### src/rtl/qosc_sequencer_if.sv
// rtl/qosc_sequencer_if.sv - register write port and sample handshake bundle for qosc_sequencer
interface qosc_sequencer_if;
    logic        wr_en;
    logic [3:0]  wr_addr;
    logic [7:0]  wr_data;
    logic [15:0] sample_re;
    logic [15:0] sample_im;
    logic        sample_valid;
    logic        sample_ready;

    modport master (
        output wr_en, wr_addr, wr_data, sample_ready,
        input  sample_re, sample_im, sample_valid
    );

    modport slave (
        input  wr_en, wr_addr, wr_data, sample_ready,
        output sample_re, sample_im, sample_valid
    );
endinterface

### src/rtl/qosc_sequencer.sv
// rtl/qosc_sequencer.sv - oscillator preload, step pacing, atomic coefficient commit and sample capture
module qosc_sequencer (
    input  logic                clk,
    input  logic                rst_n,
    qosc_sequencer_if.slave     bus,
    output logic [15:0]         osc_re_coeff,
    output logic [15:0]         osc_im_coeff,
    output logic [15:0]         osc_power,
    output logic [15:0]         osc_re_init,
    output logic [15:0]         osc_im_init,
    output logic                osc_load,
    output logic                osc_step,
    input  logic [15:0]         osc_re,
    input  logic [15:0]         osc_im,
    output logic                running,
    output logic [7:0]          overflow_cnt
);
    typedef enum logic [1:0] {IDLE, LOAD, RUN} state_t;

    state_t      state;
    logic [15:0] stg_re, stg_im, stg_pw, stg_ire, stg_iim, stg_d;
    logic [15:0] d_act;
    logic [15:0] cnt;
    logic        commit_pending;
    logic        cap_pend;

    logic ctl_wr, start_wr, stop_wr, commit_wr, clear_wr, coeff_load;

    // Control register strobes; stop masks a simultaneous start
    assign ctl_wr    = bus.wr_en && (bus.wr_addr == 4'hC);
    assign stop_wr   = ctl_wr && bus.wr_data[1];
    assign start_wr  = ctl_wr && bus.wr_data[0] && !bus.wr_data[1];
    assign commit_wr = ctl_wr && bus.wr_data[2];
    assign clear_wr  = ctl_wr && bus.wr_data[3];

    // Coefficients move on start, an immediate commit outside RUN, or the end of a step with a commit armed
    assign coeff_load = start_wr || (commit_wr && (state != RUN)) || (commit_pending && osc_step);

    // Staging registers written byte-wise, little-endian pairs
    always_ff @(posedge clk or negedge rst_n) begin
        if (!rst_n) begin
            stg_re  <= '0;
            stg_im  <= '0;
            stg_pw  <= '0;
            stg_ire <= '0;
            stg_iim <= '0;
            stg_d   <= '0;
        end else if (bus.wr_en) begin
            case (bus.wr_addr)
                4'h0: stg_re[7:0]   <= bus.wr_data;
                4'h1: stg_re[15:8]  <= bus.wr_data;
                4'h2: stg_im[7:0]   <= bus.wr_data;
                4'h3: stg_im[15:8]  <= bus.wr_data;
                4'h4: stg_pw[7:0]   <= bus.wr_data;
                4'h5: stg_pw[15:8]  <= bus.wr_data;
                4'h6: stg_ire[7:0]  <= bus.wr_data;
                4'h7: stg_ire[15:8] <= bus.wr_data;
                4'h8: stg_iim[7:0]  <= bus.wr_data;
                4'h9: stg_iim[15:8] <= bus.wr_data;
                4'hA: stg_d[7:0]    <= bus.wr_data;
                4'hB: stg_d[15:8]   <= bus.wr_data;
                default: ;
            endcase
        end
    end

    // Active coefficient, preload and divider registers
    always_ff @(posedge clk or negedge rst_n) begin
        if (!rst_n) begin
            osc_re_coeff <= '0;
            osc_im_coeff <= '0;
            osc_power    <= '0;
            osc_re_init  <= '0;
            osc_im_init  <= '0;
            d_act        <= '0;
        end else begin
            if (coeff_load) begin
                osc_re_coeff <= stg_re;
                osc_im_coeff <= stg_im;
                osc_power    <= stg_pw;
            end
            if (start_wr) begin
                osc_re_init <= stg_ire;
                osc_im_init <= stg_iim;
                d_act       <= stg_d;
            end
        end
    end

    // Commit arming: a RUN-time commit waits for the next step to finish; start discards it
    always_ff @(posedge clk or negedge rst_n) begin
        if (!rst_n) begin
            commit_pending <= 1'b0;
        end else if (start_wr) begin
            commit_pending <= 1'b0;
        end else if (commit_wr && (state == RUN)) begin
            commit_pending <= 1'b1;
        end else if (commit_pending && osc_step) begin
            commit_pending <= 1'b0;
        end
    end

    // Sequencer FSM with registered load/step/running outputs
    always_ff @(posedge clk or negedge rst_n) begin
        if (!rst_n) begin
            state    <= IDLE;
            cnt      <= '0;
            osc_load <= 1'b0;
            osc_step <= 1'b0;
            running  <= 1'b0;
        end else if (stop_wr) begin
            state    <= IDLE;
            osc_load <= 1'b0;
            osc_step <= 1'b0;
            running  <= 1'b0;
        end else if (start_wr) begin
            state    <= LOAD;
            osc_load <= 1'b1;
            osc_step <= 1'b0;
            running  <= 1'b1;
        end else begin
            case (state)
                IDLE: begin
                    osc_load <= 1'b0;
                    osc_step <= 1'b0;
                    running  <= 1'b0;
                end
                LOAD: begin
                    state    <= RUN;
                    osc_load <= 1'b0;
                    cnt      <= d_act;
                    osc_step <= (d_act == 16'd0);
                end
                RUN: begin
                    if (cnt == 16'd0) begin
                        cnt      <= d_act;
                        osc_step <= (d_act == 16'd0);
                    end else begin
                        cnt      <= cnt - 16'd1;
                        osc_step <= (cnt == 16'd1);
                    end
                end
                default: begin
                    state    <= IDLE;
                    osc_load <= 1'b0;
                    osc_step <= 1'b0;
                    running  <= 1'b0;
                end
            endcase
        end
    end

    // Sample capture one cycle after each step, with drop counting under backpressure
    always_ff @(posedge clk or negedge rst_n) begin
        if (!rst_n) begin
            cap_pend         <= 1'b0;
            bus.sample_re    <= '0;
            bus.sample_im    <= '0;
            bus.sample_valid <= 1'b0;
            overflow_cnt     <= '0;
        end else begin
            cap_pend <= osc_step;
            if (cap_pend) begin
                if (!bus.sample_valid || bus.sample_ready) begin
                    bus.sample_re    <= osc_re;
                    bus.sample_im    <= osc_im;
                    bus.sample_valid <= 1'b1;
                end else if (overflow_cnt != 8'hFF) begin
                    overflow_cnt <= overflow_cnt + 8'd1;
                end
            end else if (bus.sample_valid && bus.sample_ready) begin
                bus.sample_valid <= 1'b0;
            end
            if (clear_wr) begin
                overflow_cnt <= '0;
            end
        end
    end
endmodule

### src/flat_wrapper.sv
// flat-port wrapper written by rule: the top's interface ports become plain ports
module qosc_sequencer_flat 
  (clk, rst_n, osc_re_coeff, osc_im_coeff, osc_power, osc_re_init, osc_im_init, osc_load, osc_step, osc_re, osc_im, running, overflow_cnt, bus_wr_en, bus_wr_addr, bus_wr_data, bus_sample_ready, bus_sample_re, bus_sample_im, bus_sample_valid);
  qosc_sequencer_if bus_i ();
  input  logic clk;
  input  logic rst_n;
  output logic [15:0] osc_re_coeff;
  output logic [15:0] osc_im_coeff;
  output logic [15:0] osc_power;
  output logic [15:0] osc_re_init;
  output logic [15:0] osc_im_init;
  output logic osc_load;
  output logic osc_step;
  input  logic [15:0] osc_re;
  input  logic [15:0] osc_im;
  output logic running;
  output logic [7:0] overflow_cnt;
  input wire logic [$bits(bus_i.wr_en)-1:0] bus_wr_en;
  input wire logic [$bits(bus_i.wr_addr)-1:0] bus_wr_addr;
  input wire logic [$bits(bus_i.wr_data)-1:0] bus_wr_data;
  input wire logic [$bits(bus_i.sample_ready)-1:0] bus_sample_ready;
  output wire logic [$bits(bus_i.sample_re)-1:0] bus_sample_re;
  output wire logic [$bits(bus_i.sample_im)-1:0] bus_sample_im;
  output wire logic [$bits(bus_i.sample_valid)-1:0] bus_sample_valid;
  assign bus_i.wr_en = bus_wr_en;
  assign bus_i.wr_addr = bus_wr_addr;
  assign bus_i.wr_data = bus_wr_data;
  assign bus_i.sample_ready = bus_sample_ready;
  assign bus_sample_re = bus_i.sample_re;
  assign bus_sample_im = bus_i.sample_im;
  assign bus_sample_valid = bus_i.sample_valid;
  qosc_sequencer u_core (.clk(clk), .rst_n(rst_n), .bus(bus_i), .osc_re_coeff(osc_re_coeff), .osc_im_coeff(osc_im_coeff), .osc_power(osc_power), .osc_re_init(osc_re_init), .osc_im_init(osc_im_init), .osc_load(osc_load), .osc_step(osc_step), .osc_re(osc_re), .osc_im(osc_im), .running(running), .overflow_cnt(overflow_cnt));
endmodule
### config.mk
export PLATFORM = asap7
export DESIGN_NAME = qosc_sequencer_flat
export DESIGN_NICKNAME = d
export VERILOG_FILES = /design/src/rtl/qosc_sequencer_if.sv /design/src/rtl/qosc_sequencer.sv /design/src/flat_wrapper.sv
export SDC_FILE = /design/constraint.sdc
export NUM_CORES = 1
export LEC_CHECK = 0
export BUFFER_PORTS_ARGS = -buffer_cell BUFx2_ASAP7_75t_R
export CAP_MARGIN = 20
export CORE_MARGIN = 1.5
export CORE_UTILIZATION = 35
export CORNER = BC
export CTS_CLUSTER_DIAMETER = 30
export CTS_CLUSTER_SIZE = 30
export DETAILED_ROUTE_END_ITERATION = 8
export GPL_TIMING_DRIVEN = 0
export PLACE_DENSITY_LB_ADDON = 0.12
export SETUP_SLACK_MARGIN = 2.0
export SLEW_MARGIN = 20
export SYNTH_ARGS = -nofsm -noshare
export SYNTH_HDL_FRONTEND = slang
export SYNTH_SLANG_ARGS = --single-unit
### constraint.sdc
# times in ps, capacitances in fF
create_clock -name clk -period 290 [get_ports clk]
set_input_delay 29 -clock clk [delete_from_list [all_inputs] [get_ports clk]]
set_output_delay 29 -clock clk [all_outputs]
set_load 1 [all_outputs]
# Word level (Yosys, flattened, before mapping)
# Index checks and enable logic that the tools add are counted.
dict set report classes {
  n_eq_ne 22
  n_shift 0
  mul 0
  n_bitwise 2
  n_mux 25
  order_cmp 0
  add_sub_neg 2
  n_reduce_logical 42
  div 0
}
# cell n
set op_table {}
lappend op_table {{$logic_not A16 Y1} 2}
lappend op_table {{$mux W8} 4}
lappend op_table {{$pmux W16 S2} 1}
lappend op_table {{$reduce_and A2 Y1} 14}
lappend op_table {{$eq A4 B4 Y1 const B} 5}
lappend op_table {{$eq A16 B1 Y1 const B} 1}
lappend op_table {{$eq A4 B3 Y1 const B} 4}
lappend op_table {{$mux W16} 1}
lappend op_table {{$sub A16 B1 Y16 const B} 1}
lappend op_table {{$mux W1} 15}
lappend op_table {{$logic_and A1 B1 Y1} 10}
lappend op_table {{$ne A3 B1 Y1 const B} 3}
lappend op_table {{$add A8 B1 Y8 const B} 1}
lappend op_table {{$eq A4 B2 Y1 const B} 2}
lappend op_table {{$ne A8 B8 Y1 const B} 1}
lappend op_table {{$reduce_bool A2 Y1} 4}
lappend op_table {{$reduce_and A3 Y1} 2}
lappend op_table {{$eq A4 B1 Y1 const B} 1}
lappend op_table {{$logic_not A4 Y1} 1}
lappend op_table {{$mux W2} 2}
lappend op_table {{$ne A2 B2 Y1 const B} 2}
lappend op_table {{$pmux W2 S2} 1}
lappend op_table {{$reduce_or A2 Y1} 2}
lappend op_table {{$logic_or A1 B1 Y1} 3}
lappend op_table {{8 further kinds} 10}
dict set report totals {
  reg_bits 256
  romBits 0
  latch_bits 0
  in_bits 48
  out_inout_bits 124
  ramBits 0
  n_memories 0
  wordCells 122
}

# Longest topological paths before layout
# Gate-level depths: netlist of the first run.
dict set report logic_depth {
  ltp_word 6
  depth_mapped 9
  mapped_depth_nobuf 6
}

# Worst setup path before layout of the first run
# OpenSTA, ideal clock, no wires.
dict set report synth_timing {
  kind {flip-flop to flip-flop}
  start {register u_core.cnt[10]}
  end {register u_core.cnt[1]}
  period_less_slack_ps 214.2
  stages_incl_launch_ff 8
  setup_ps 14.8
  path_buffers 2
  t_required_ps 275.2
  path_slack_ps 75.8
  arrival_time_ps 199.4
  path_cell_list {DFFASRHQNx1 AND5x2 AND4x1 BUFx3 AO21x1 BUFx3 OA21x2 OA211x2}
}
dict set report synth_between {
  elab_chain_cells 3
}
# item line
set synth_rtl {}
lappend synth_rtl {{start, declared} qosc_sequencer.sv:23} ;# logic [15:0] cnt;
lappend synth_rtl {{start signal, assigned} qosc_sequencer.sv:131} ;# cnt <= d_act;
lappend synth_rtl {{start signal, assigned} qosc_sequencer.sv:136} ;# cnt <= d_act;
lappend synth_rtl {{start signal, assigned} qosc_sequencer.sv:139} ;# cnt <= cnt - 16'd1;
lappend synth_rtl {{$logic_not A16 Y1} qosc_sequencer.sv:135} ;# if (cnt == 16'd0) begin
lappend synth_rtl {{$mux W16} qosc_sequencer.sv:135}
lappend synth_rtl {{$pmux W16 S2} qosc_sequencer.sv:122} ;# case (state)
# No other way between the ends.
# A chain may end at the register's enable or synchronous reset.

# Worst setup path in the final report of the first run
dict set report layout_timing {
  start {register u_core.cnt[0]}
  end {register u_core.cnt[13]}
}
dict set report layout_between {
  elab_chain_cells 3
  word_cells_on_any_way 4
  classes_between {add/sub (1); mux (2); reduce/logical (1)}
}
# item line
set layout_rtl {}
lappend layout_rtl {{$sub A16 B1 Y16 or $logic_not A16 Y1 (tied branches)} {qosc_sequencer.sv:139, qosc_sequencer.sv:135}}
lappend layout_rtl {{$mux W16 (*)} qosc_sequencer.sv:135}
lappend layout_rtl {{$pmux W16 S2 (*)} qosc_sequencer.sv:122}
# Every way passes the cells marked *; elsewhere a longest branch is shown, timed or not.

==> summary.log, run 1 <==
INFO  grt            grt_pass1_wl=6.104mm
INFO  logic_synthesis ys_warn_count=1
INFO  layout         antennaDiodeCount=0
INFO  cts            clk_latency=67ps
INFO  floorplanning  floorplan.die.width=24.95µm
INFO  setup_path     worst_ep_required_time=338ps
INFO  timing         timing.slew.headroom=0.1624
INFO  cts            cts_max_level=1
INFO  timing         actual_slew_at_the_worst_max_slew_pin=268.0ps
INFO  pwr            seqPwrFrac=0.492
INFO  timing         count_of_endpoints_failing_hold_in_the_final_timing_report=0
INFO  grt            gr-usage-m4=0.01985
INFO  grt            groute.layer.m2.usage=0.1967
INFO  setup_path     crit_family=simple AND/OR/NAND/NOR gates
INFO  hold_path      worst_hold_startpoint=osc_re[0]
INFO  placed_design  hpwlAfterDp=2.731mm
INFO  pwr            switching_share=0.3088
INFO  timing         period_minus_slack=228.3ps
INFO  floorplanning  starting_density_of_the_core=0.3560
INFO  timing         setup_violations=0
INFO  routing        firstDrtPassIters=4
INFO  cts            post_cts.repair.setup_buffers=0
INFO  routing        antenna_left=0
INFO  pwr            power_density=17670mW/mm²
INFO  grt            grtUsageTotal=0.07627
INFO  timing         timing_max_transition_violations_final=0
INFO  routing        detail_route.iter0.violations=247
INFO  pwr            comb_power_share=0.288
INFO  timing         grt_setup_unrepaired=no
INFO  setup_path     critical_path.cell_chain=BUFx3, AND4x1, AND2x2, AO21x1, BUFx3, AND3x1, OR3x1
INFO  cts            numCtsBuffers=12
INFO  flow_run       cap_violations=0
INFO  setup_path     critPathLaunchType=register
INFO  routing        detailroute.via_count=11.80k
INFO  setup_path     critPathSlowestCell=DFFASRHQNx1
INFO  placed_design  place_congestion=0.5403
INFO  setup_path     ff2ff_path_depth=7
INFO  routing        drc=0
INFO  setup_path     startpoint_of_the_lowest_slack_register_to_register_path=u_core.cnt[0]
INFO  logic_synthesis ys_seq_area_frac=0.5756
INFO  setup_path     most_common_cell_type_on_the_critical_path=BUFx3
INFO  logic_synthesis synthesis.instances=1087
INFO  cts            clkSinkCount=256
INFO  hold_path      holdPathStages=4
INFO  cts            holdBufCountCts=94
INFO  layout         layout.cells.most_common=BUFx2
INFO  logic_synthesis ys_types=37
INFO  routing        wl_per_cell=2.233µm
INFO  pwr            clock_power_share=0.220
INFO  setup_path     path_max_fanout=10
INFO  logic_synthesis synth_seq_cells=256
INFO  pwr            ir_drop=9624µV
INFO  routing        route.detailed.vias_per_inst=6.601
INFO  timing         layout_worst_path_cycle_share=0.7873
INFO  setup_path     type_of_the_setup_path_with_the_least_slack=reg2reg
INFO  routing        drt_wl_total=3.993mm
INFO  setup_path     rrSetupSlack=62ps
INFO  layout         fin_cells=1788
INFO  grt            grt_most_used_layer=M2
INFO  grt            grt_start_max_net_pins=97
INFO  setup_path     regToRegEndpoint=u_core.cnt[13]
INFO  timing         clock_skew=8.705ps
INFO  layout         area_growth_syn_to_layout=24.08%
INFO  floorplanning  floorplan.core_area=473.6µm²
INFO  placed_design  io_buffers=166
INFO  layout         nFillCells=2475
INFO  setup_path     critical_path.max_stage_delay=42ps
INFO  grt            total_gr_overflow=0
INFO  hold_path      min_delay_worst_endpoint=u_core.bus.sample_re[0]
INFO  layout         multiInputGateArea=58.03µm²
INFO  cts            tritoncts=done
INFO  layout         highest_count_cells_in_the_layout_ignoring_fill_and_taps=BUFx2, DFFASRHQNx1, TIEHIx1
INFO  logic_synthesis post_synthesis_cell_area=168.6µm²
INFO  cts            cts.root.buffer_cell=BUFx8
INFO  layout         final_layout_size_suffix_gt1_frac=0.3329
INFO  pwr            net-switching-power=0.001142W
INFO  pwr            power_leakage=104.5nW
INFO  layout         seqCellArea=97.04µm²
INFO  layout         final_nets=1676
INFO  timing         highest_clock_rate=4380MHz
INFO  floorplanning  core.rowCount=80
INFO  setup_path     timing.critical_path.buf_inv=2
INFO  grt            m3_usage=0.1453
INFO  setup_path     cp_capture_type=register
INFO  timing         final.hold.worst_slack=3.335ps
INFO  run_status     status=completed
INFO  cts            total_of_cells_resized_after_clock_tree_synthesis=0
INFO  cts            clkSlewWorstSetupHoldPaths=25ps
INFO  floorplanning  ioPinCount=172
INFO  grt            grt_pass1_vias=10.74k
INFO  floorplanning  dieHeight=24.95µm
INFO  cts            clockBufferDepth=3
INFO  logic_synthesis postSynthAreaPerCell=0.1551µm²
INFO  pwr            cell_internal_pwr=0.002555W
INFO  setup_path     cp_data_arrival_time=276ps
INFO  hold_path      hold_path_class=in2reg
INFO  placed_design  place_inst=1670
INFO  floorplanning  fp.dieArea=622.4µm²
power groups by stage:
stage | logic, W | registers [W] | clock network (W)
6_report | 0.00106 | 0.00182 | 0.000814
5_1_grt | 0.00113 | 0.00184 | 0.000865
4_1_cts | 0.00107 | 0.00182 | 0.000830
3_5_place_dp | 0.00104 | 0.00185 | 0
3_3_place_gp | 0.00103 | 0.00187 | 0
2_1_floorplan | 0.000756 | 0.00183 | 0
synthesized netlist by cell type, drive strengths merged:
library cell    n  share of area
AO211           1         0.0014
AOI21          16          0.011
INV           155          0.041
AND5            9         0.0073
AO22            2         0.0016
OA21          149          0.090
AO21           83          0.043
AO221           2         0.0017
OA22            1        0.00086
AND2           15         0.0078
NAND2         154          0.080
NOR2           78          0.040
DFFASRHQN     256           0.58
TIEHI           1        0.00026
OR2             3         0.0021
OR4             9         0.0054
OAI22           3         0.0026
BUF            71          0.039
AND4           11         0.0067
OR3            13         0.0067
OAI21          12         0.0083
XNOR2           2         0.0019
AND3           23          0.012
AO33            1        0.00086
OR5             6         0.0042
AO32            3         0.0021
OA211           7         0.0048
NOR3            1        0.00095
area by class of cell:
| cell class | instances | share of cell area |
|---|---|---|
| multi-input cells | 604 | 0.2774 |
| inverters | 155 | 0.03275 |
| tie cells | 256 | 0.05352 |
| plain buffers | 71 | 0.03171 |
| well taps | 160 | 0.02230 |
| clock inverters | 1 | 0.0009060 |
| flip-flops and latches | 256 | 0.4639 |
| repair buffers | 272 | 0.09973 |
| clock buffers | 13 | 0.01784 |
per-stage QoR:
step	instance area (µm²)	worst slack [ps]	util	power [W]	TNS, ps
floorplan	179.8	75.80	-	0.002582	0
global placement	196.5	-99.29	0.4150	0.002904	-17793
detailed placement	197.3	60.78	0.4166	0.002890	0
CTS	208.0	57.93	0.4393	0.003724	0
global route	209.2	52.64	0.4418	0.003830	0
finish	209.2	61.70	0.4418	0.003697	0
worst max path at each step:
stage | depth (start not counted) | startpoint | endpoint | slack, ps
5_1_grt | 7 | u_core.cnt[10] | u_core.cnt[1] | 53
3_5_place_dp | 7 | u_core.cnt[10] | u_core.cnt[1] | 61
2_1_floorplan | 7 | u_core.cnt[10] | u_core.cnt[1] | 76
3_3_place_gp | 1 | rst_n | u_core.osc_re_init[5] | -99
4_1_cts | 7 | u_core.cnt[10] | u_core.cnt[1] | 58
6_report | 7 | u_core.cnt[0] | u_core.cnt[13] | 62
layer usage:
| metal | up-vias | wire [µm] |
|---|---|---|
| M1 | 4287 | - |
| M2 | 6795 | 1714 |
| M3 | 614 | 1825 |
| M4 | 107 | 340 |
| M5 | 0 | 113 |
| M6 | 0 | 0 |
| M7 | - | 0 |
worst register-to-register path: stages, from the launching register on:
cell,delay (ps)
DFFASRHQNx1,42
BUFx3,19
AND4x1,40
AND2x2,30
AO21x1,24
BUFx3,24
AND3x1,21
OR3x1,11
kinds of logic after synthesis:
kind of cell	Yosys count	share of synthesized area
flops	256	0.5756
xor+xnor	2	0.001902
simple gates	322	0.1737
buf+inv	226	0.07999
compound gates	280	0.1685
other cells	1	0.0002594
state kept, by name, indices dropped and copies added (netlist names), 2 cells and up:
signal	flops
u_core.osc_im_coeff	16
u_core.osc_re_init	16
u_core.stg_im	16
u_core.stg_ire	16
u_core.stg_re	16
u_core.bus.sample_re	16
u_core.osc_power	16
u_core.state	2
u_core.stg_iim	16
u_core.cnt	16
u_core.stg_d	16
u_core.stg_pw	16
u_core.d_act	16
u_core.overflow_cnt	8
u_core.osc_im_init	16
u_core.bus.sample_im	16
u_core.osc_re_coeff	16
No activity file was read; power rests on OpenSTA's default activity.
==> run 2: changes to the inputs <==
- clock period: 290 -> 210 ps (I/O delays scaled with it)
==> summary.log, run 2 (synthesis gave the netlist of run 1 again) <==
INFO  floorplanning  starting_density_of_the_core=0.3560
INFO  setup_path     path_max_fanout=6
INFO  grt            grt_start_max_net_pins=94
INFO  timing         timing_max_transition_violations_final=0
INFO  cts            clkSinkCount=256
INFO  timing         count_of_endpoints_failing_hold_in_the_final_timing_report=0
INFO  pwr            power_leakage=108.1nW
INFO  flow_run       cap_violations=0
INFO  routing        drc=0
INFO  layout         layout.cells.most_common=BUFx2
INFO  pwr            power_density=24320mW/mm²
INFO  timing         layout_worst_path_cycle_share=0.9750
INFO  routing        m4WireLength=371µm
INFO  routing        wire_length_on_m3=1.905mm
INFO  grt            grt_pass1_vias=10.79k
INFO  routing        antenna_left=0
INFO  run_status     status=completed
INFO  hold_path      worst_hold_startpoint=bus_wr_data[3]
INFO  setup_path     cp_capture_type=register
INFO  layout         antennaDiodeCount=0
INFO  floorplanning  ioPinCount=172
INFO  layout         final_layout_size_suffix_gt1_frac=0.3488
INFO  timing         period_minus_slack=204.7ps
INFO  cts            cts_max_level=1
INFO  floorplanning  dieHeight=24.95µm
INFO  layout         final_nets=1711
INFO  setup_path     type_of_the_setup_path_with_the_least_slack=reg2reg
INFO  routing        detail_route.iter0.violations=230
INFO  placed_design  io_buffers=166
INFO  routing        wl_m2=1.637mm
INFO  placed_design  place_congestion=0.5494
INFO  setup_path     crit_path_start=u_core.cnt[11]
INFO  timing         fin_tns_setup=0ps
INFO  timing         actual_slew_at_the_worst_max_slew_pin=219.9ps
INFO  floorplanning  floorplan.die.width=24.95µm
INFO  setup_path     ff2ff_path_depth=7
INFO  timing         highest_clock_rate=4884MHz
INFO  floorplanning  floorplan.core_area=473.6µm²
INFO  setup_path     startpoint_of_the_lowest_slack_register_to_register_path=u_core.cnt[11]
INFO  floorplanning  core.rowCount=80
INFO  setup_path     regToRegEndpoint=u_core.cnt[1]
INFO  timing         grt_setup_unrepaired=yes
INFO  pwr            p_total=0.005157W
INFO  cts            clockBufferDepth=3
INFO  cts            cts.root.buffer_cell=BUFx8
INFO  grt            grtUsageTotal=0.07620
INFO  setup_path     cp_data_arrival_time=262ps
INFO  cts            clk_latency=65ps
INFO  floorplanning  fp.dieArea=622.4µm²
INFO  cts            numCtsBuffers=12
INFO  timing         timing.slew.headroom=0.3127
INFO  timing         clock_skew=6.573ps
INFO  cts            clkSlewWorstSetupHoldPaths=16ps
INFO  routing        wl_per_cell=2.203µm
INFO  setup_path     worst_ep_required_time=267ps
INFO  pwr            ir_drop=10970µV
INFO  layout         area_growth_syn_to_layout=25.74%
INFO  setup_path     rrSetupSlack=5ps
INFO  hold_path      hold_path_class=in2reg
INFO  layout         highest_count_cells_in_the_layout_ignoring_fill_and_taps=BUFx2, DFFASRHQNx1, TIEHIx1
INFO  grt            grt_pass1_wl=6.138mm
INFO  routing        route.detailed.vias_per_inst=6.569
INFO  setup_path     critPathLaunchType=register
INFO  hold_path      holdPathStages=4
INFO  routing        firstDrtPassIters=4
INFO  timing         setup_violations=0
INFO  cts            tritoncts=done
INFO  routing        detailroute.via_count=11.98k
INFO  routing        drt_wl_total=4.016mm
INFO  timing         final.hold.worst_slack=2.605ps
INFO  grt            total_gr_overflow=0
INFO  hold_path      min_delay_worst_endpoint=u_core.overflow_cnt[5]
INFO  placed_design  hpwlAfterDp=2.732mm
## run 2: metrics by stage
step	cells	area (µm²)	worst slack [ps]	util
4_1_cts	1812	211.0	3.604	0.4455
5_1_grt	1823	212.0	1.642	0.4477
3_3_place_gp	1668	196.5	-173.1	0.4150
3_5_place_dp	1670	197.3	-18.22	0.4166
2_1_floorplan	1342	179.8	-3.147	-
6_report	1823	212.0	5.259	0.4477
## run 2: metal layers
metal | global-route usage | vias up | share of wire
M7 | 0 | - | 0
M3 | 0.1494 | 630 | 0.47
M1 | - | 4357 | -
M4 | 0.02197 | 109 | 0.092
M2 | 0.1905 | 6880 | 0.41
M6 | 0 | 0 | 0
M5 | 0.01204 | 0 | 0.025
## run 2: repair_timing
item | 4_1_cts | 5_1_grt
setup buffers | 7 | 6
hold buffers | 121 | 4
endpoints found under the hold margin | 137 | 5
setup endpoints to repair | 13 | 33
pin swaps | 2 | 5
gates cloned | 0 | 1
## run 2: how the worst max path moves through the flow
stage	end	slack, ps	cells after the start
after CTS	u_core.cnt[1]	4	7
after floorplan	u_core.cnt[1]	-3	7
after detailed placement	u_core.cnt[1]	-18	7
final	u_core.cnt[1]	5	7
after global placement	u_core.osc_re_init[6]	-173	1
after global routing	u_core.osc_im_coeff[4]	2	7
## run 2: power breakdown
group / internal, W / switching [W] / total [W]
clock: 0.000510 / 0.000608 / 0.00112
combinational: 0.000837 / 0.000697 / 0.00153
sequential: 0.00222 / 0.000280 / 0.00250
## run 2: critical path: stages, from the launching register on
cell and delay, ps:
DFFASRHQNx1 47, AND5x2 33, AND4x1 25, BUFx6f 15, AOI21x1 14, BUFx6f 18
OR3x1 20, OA211x2 27
## run 2: cell type report
type | count | area [µm²]
Fill cell | 2440 | 261.6
Sequential cell | 256 | 97.04
Multi-Input combinational cell | 604 | 58.13
Timing Repair Buffer | 307 | 23.33
Tie cell | 256 | 11.20
Buffer | 71 | 6.853
Inverter | 155 | 6.853
Tap cell | 160 | 4.666
Clock buffer | 13 | 3.732
Clock inverter | 1 | 0.1895
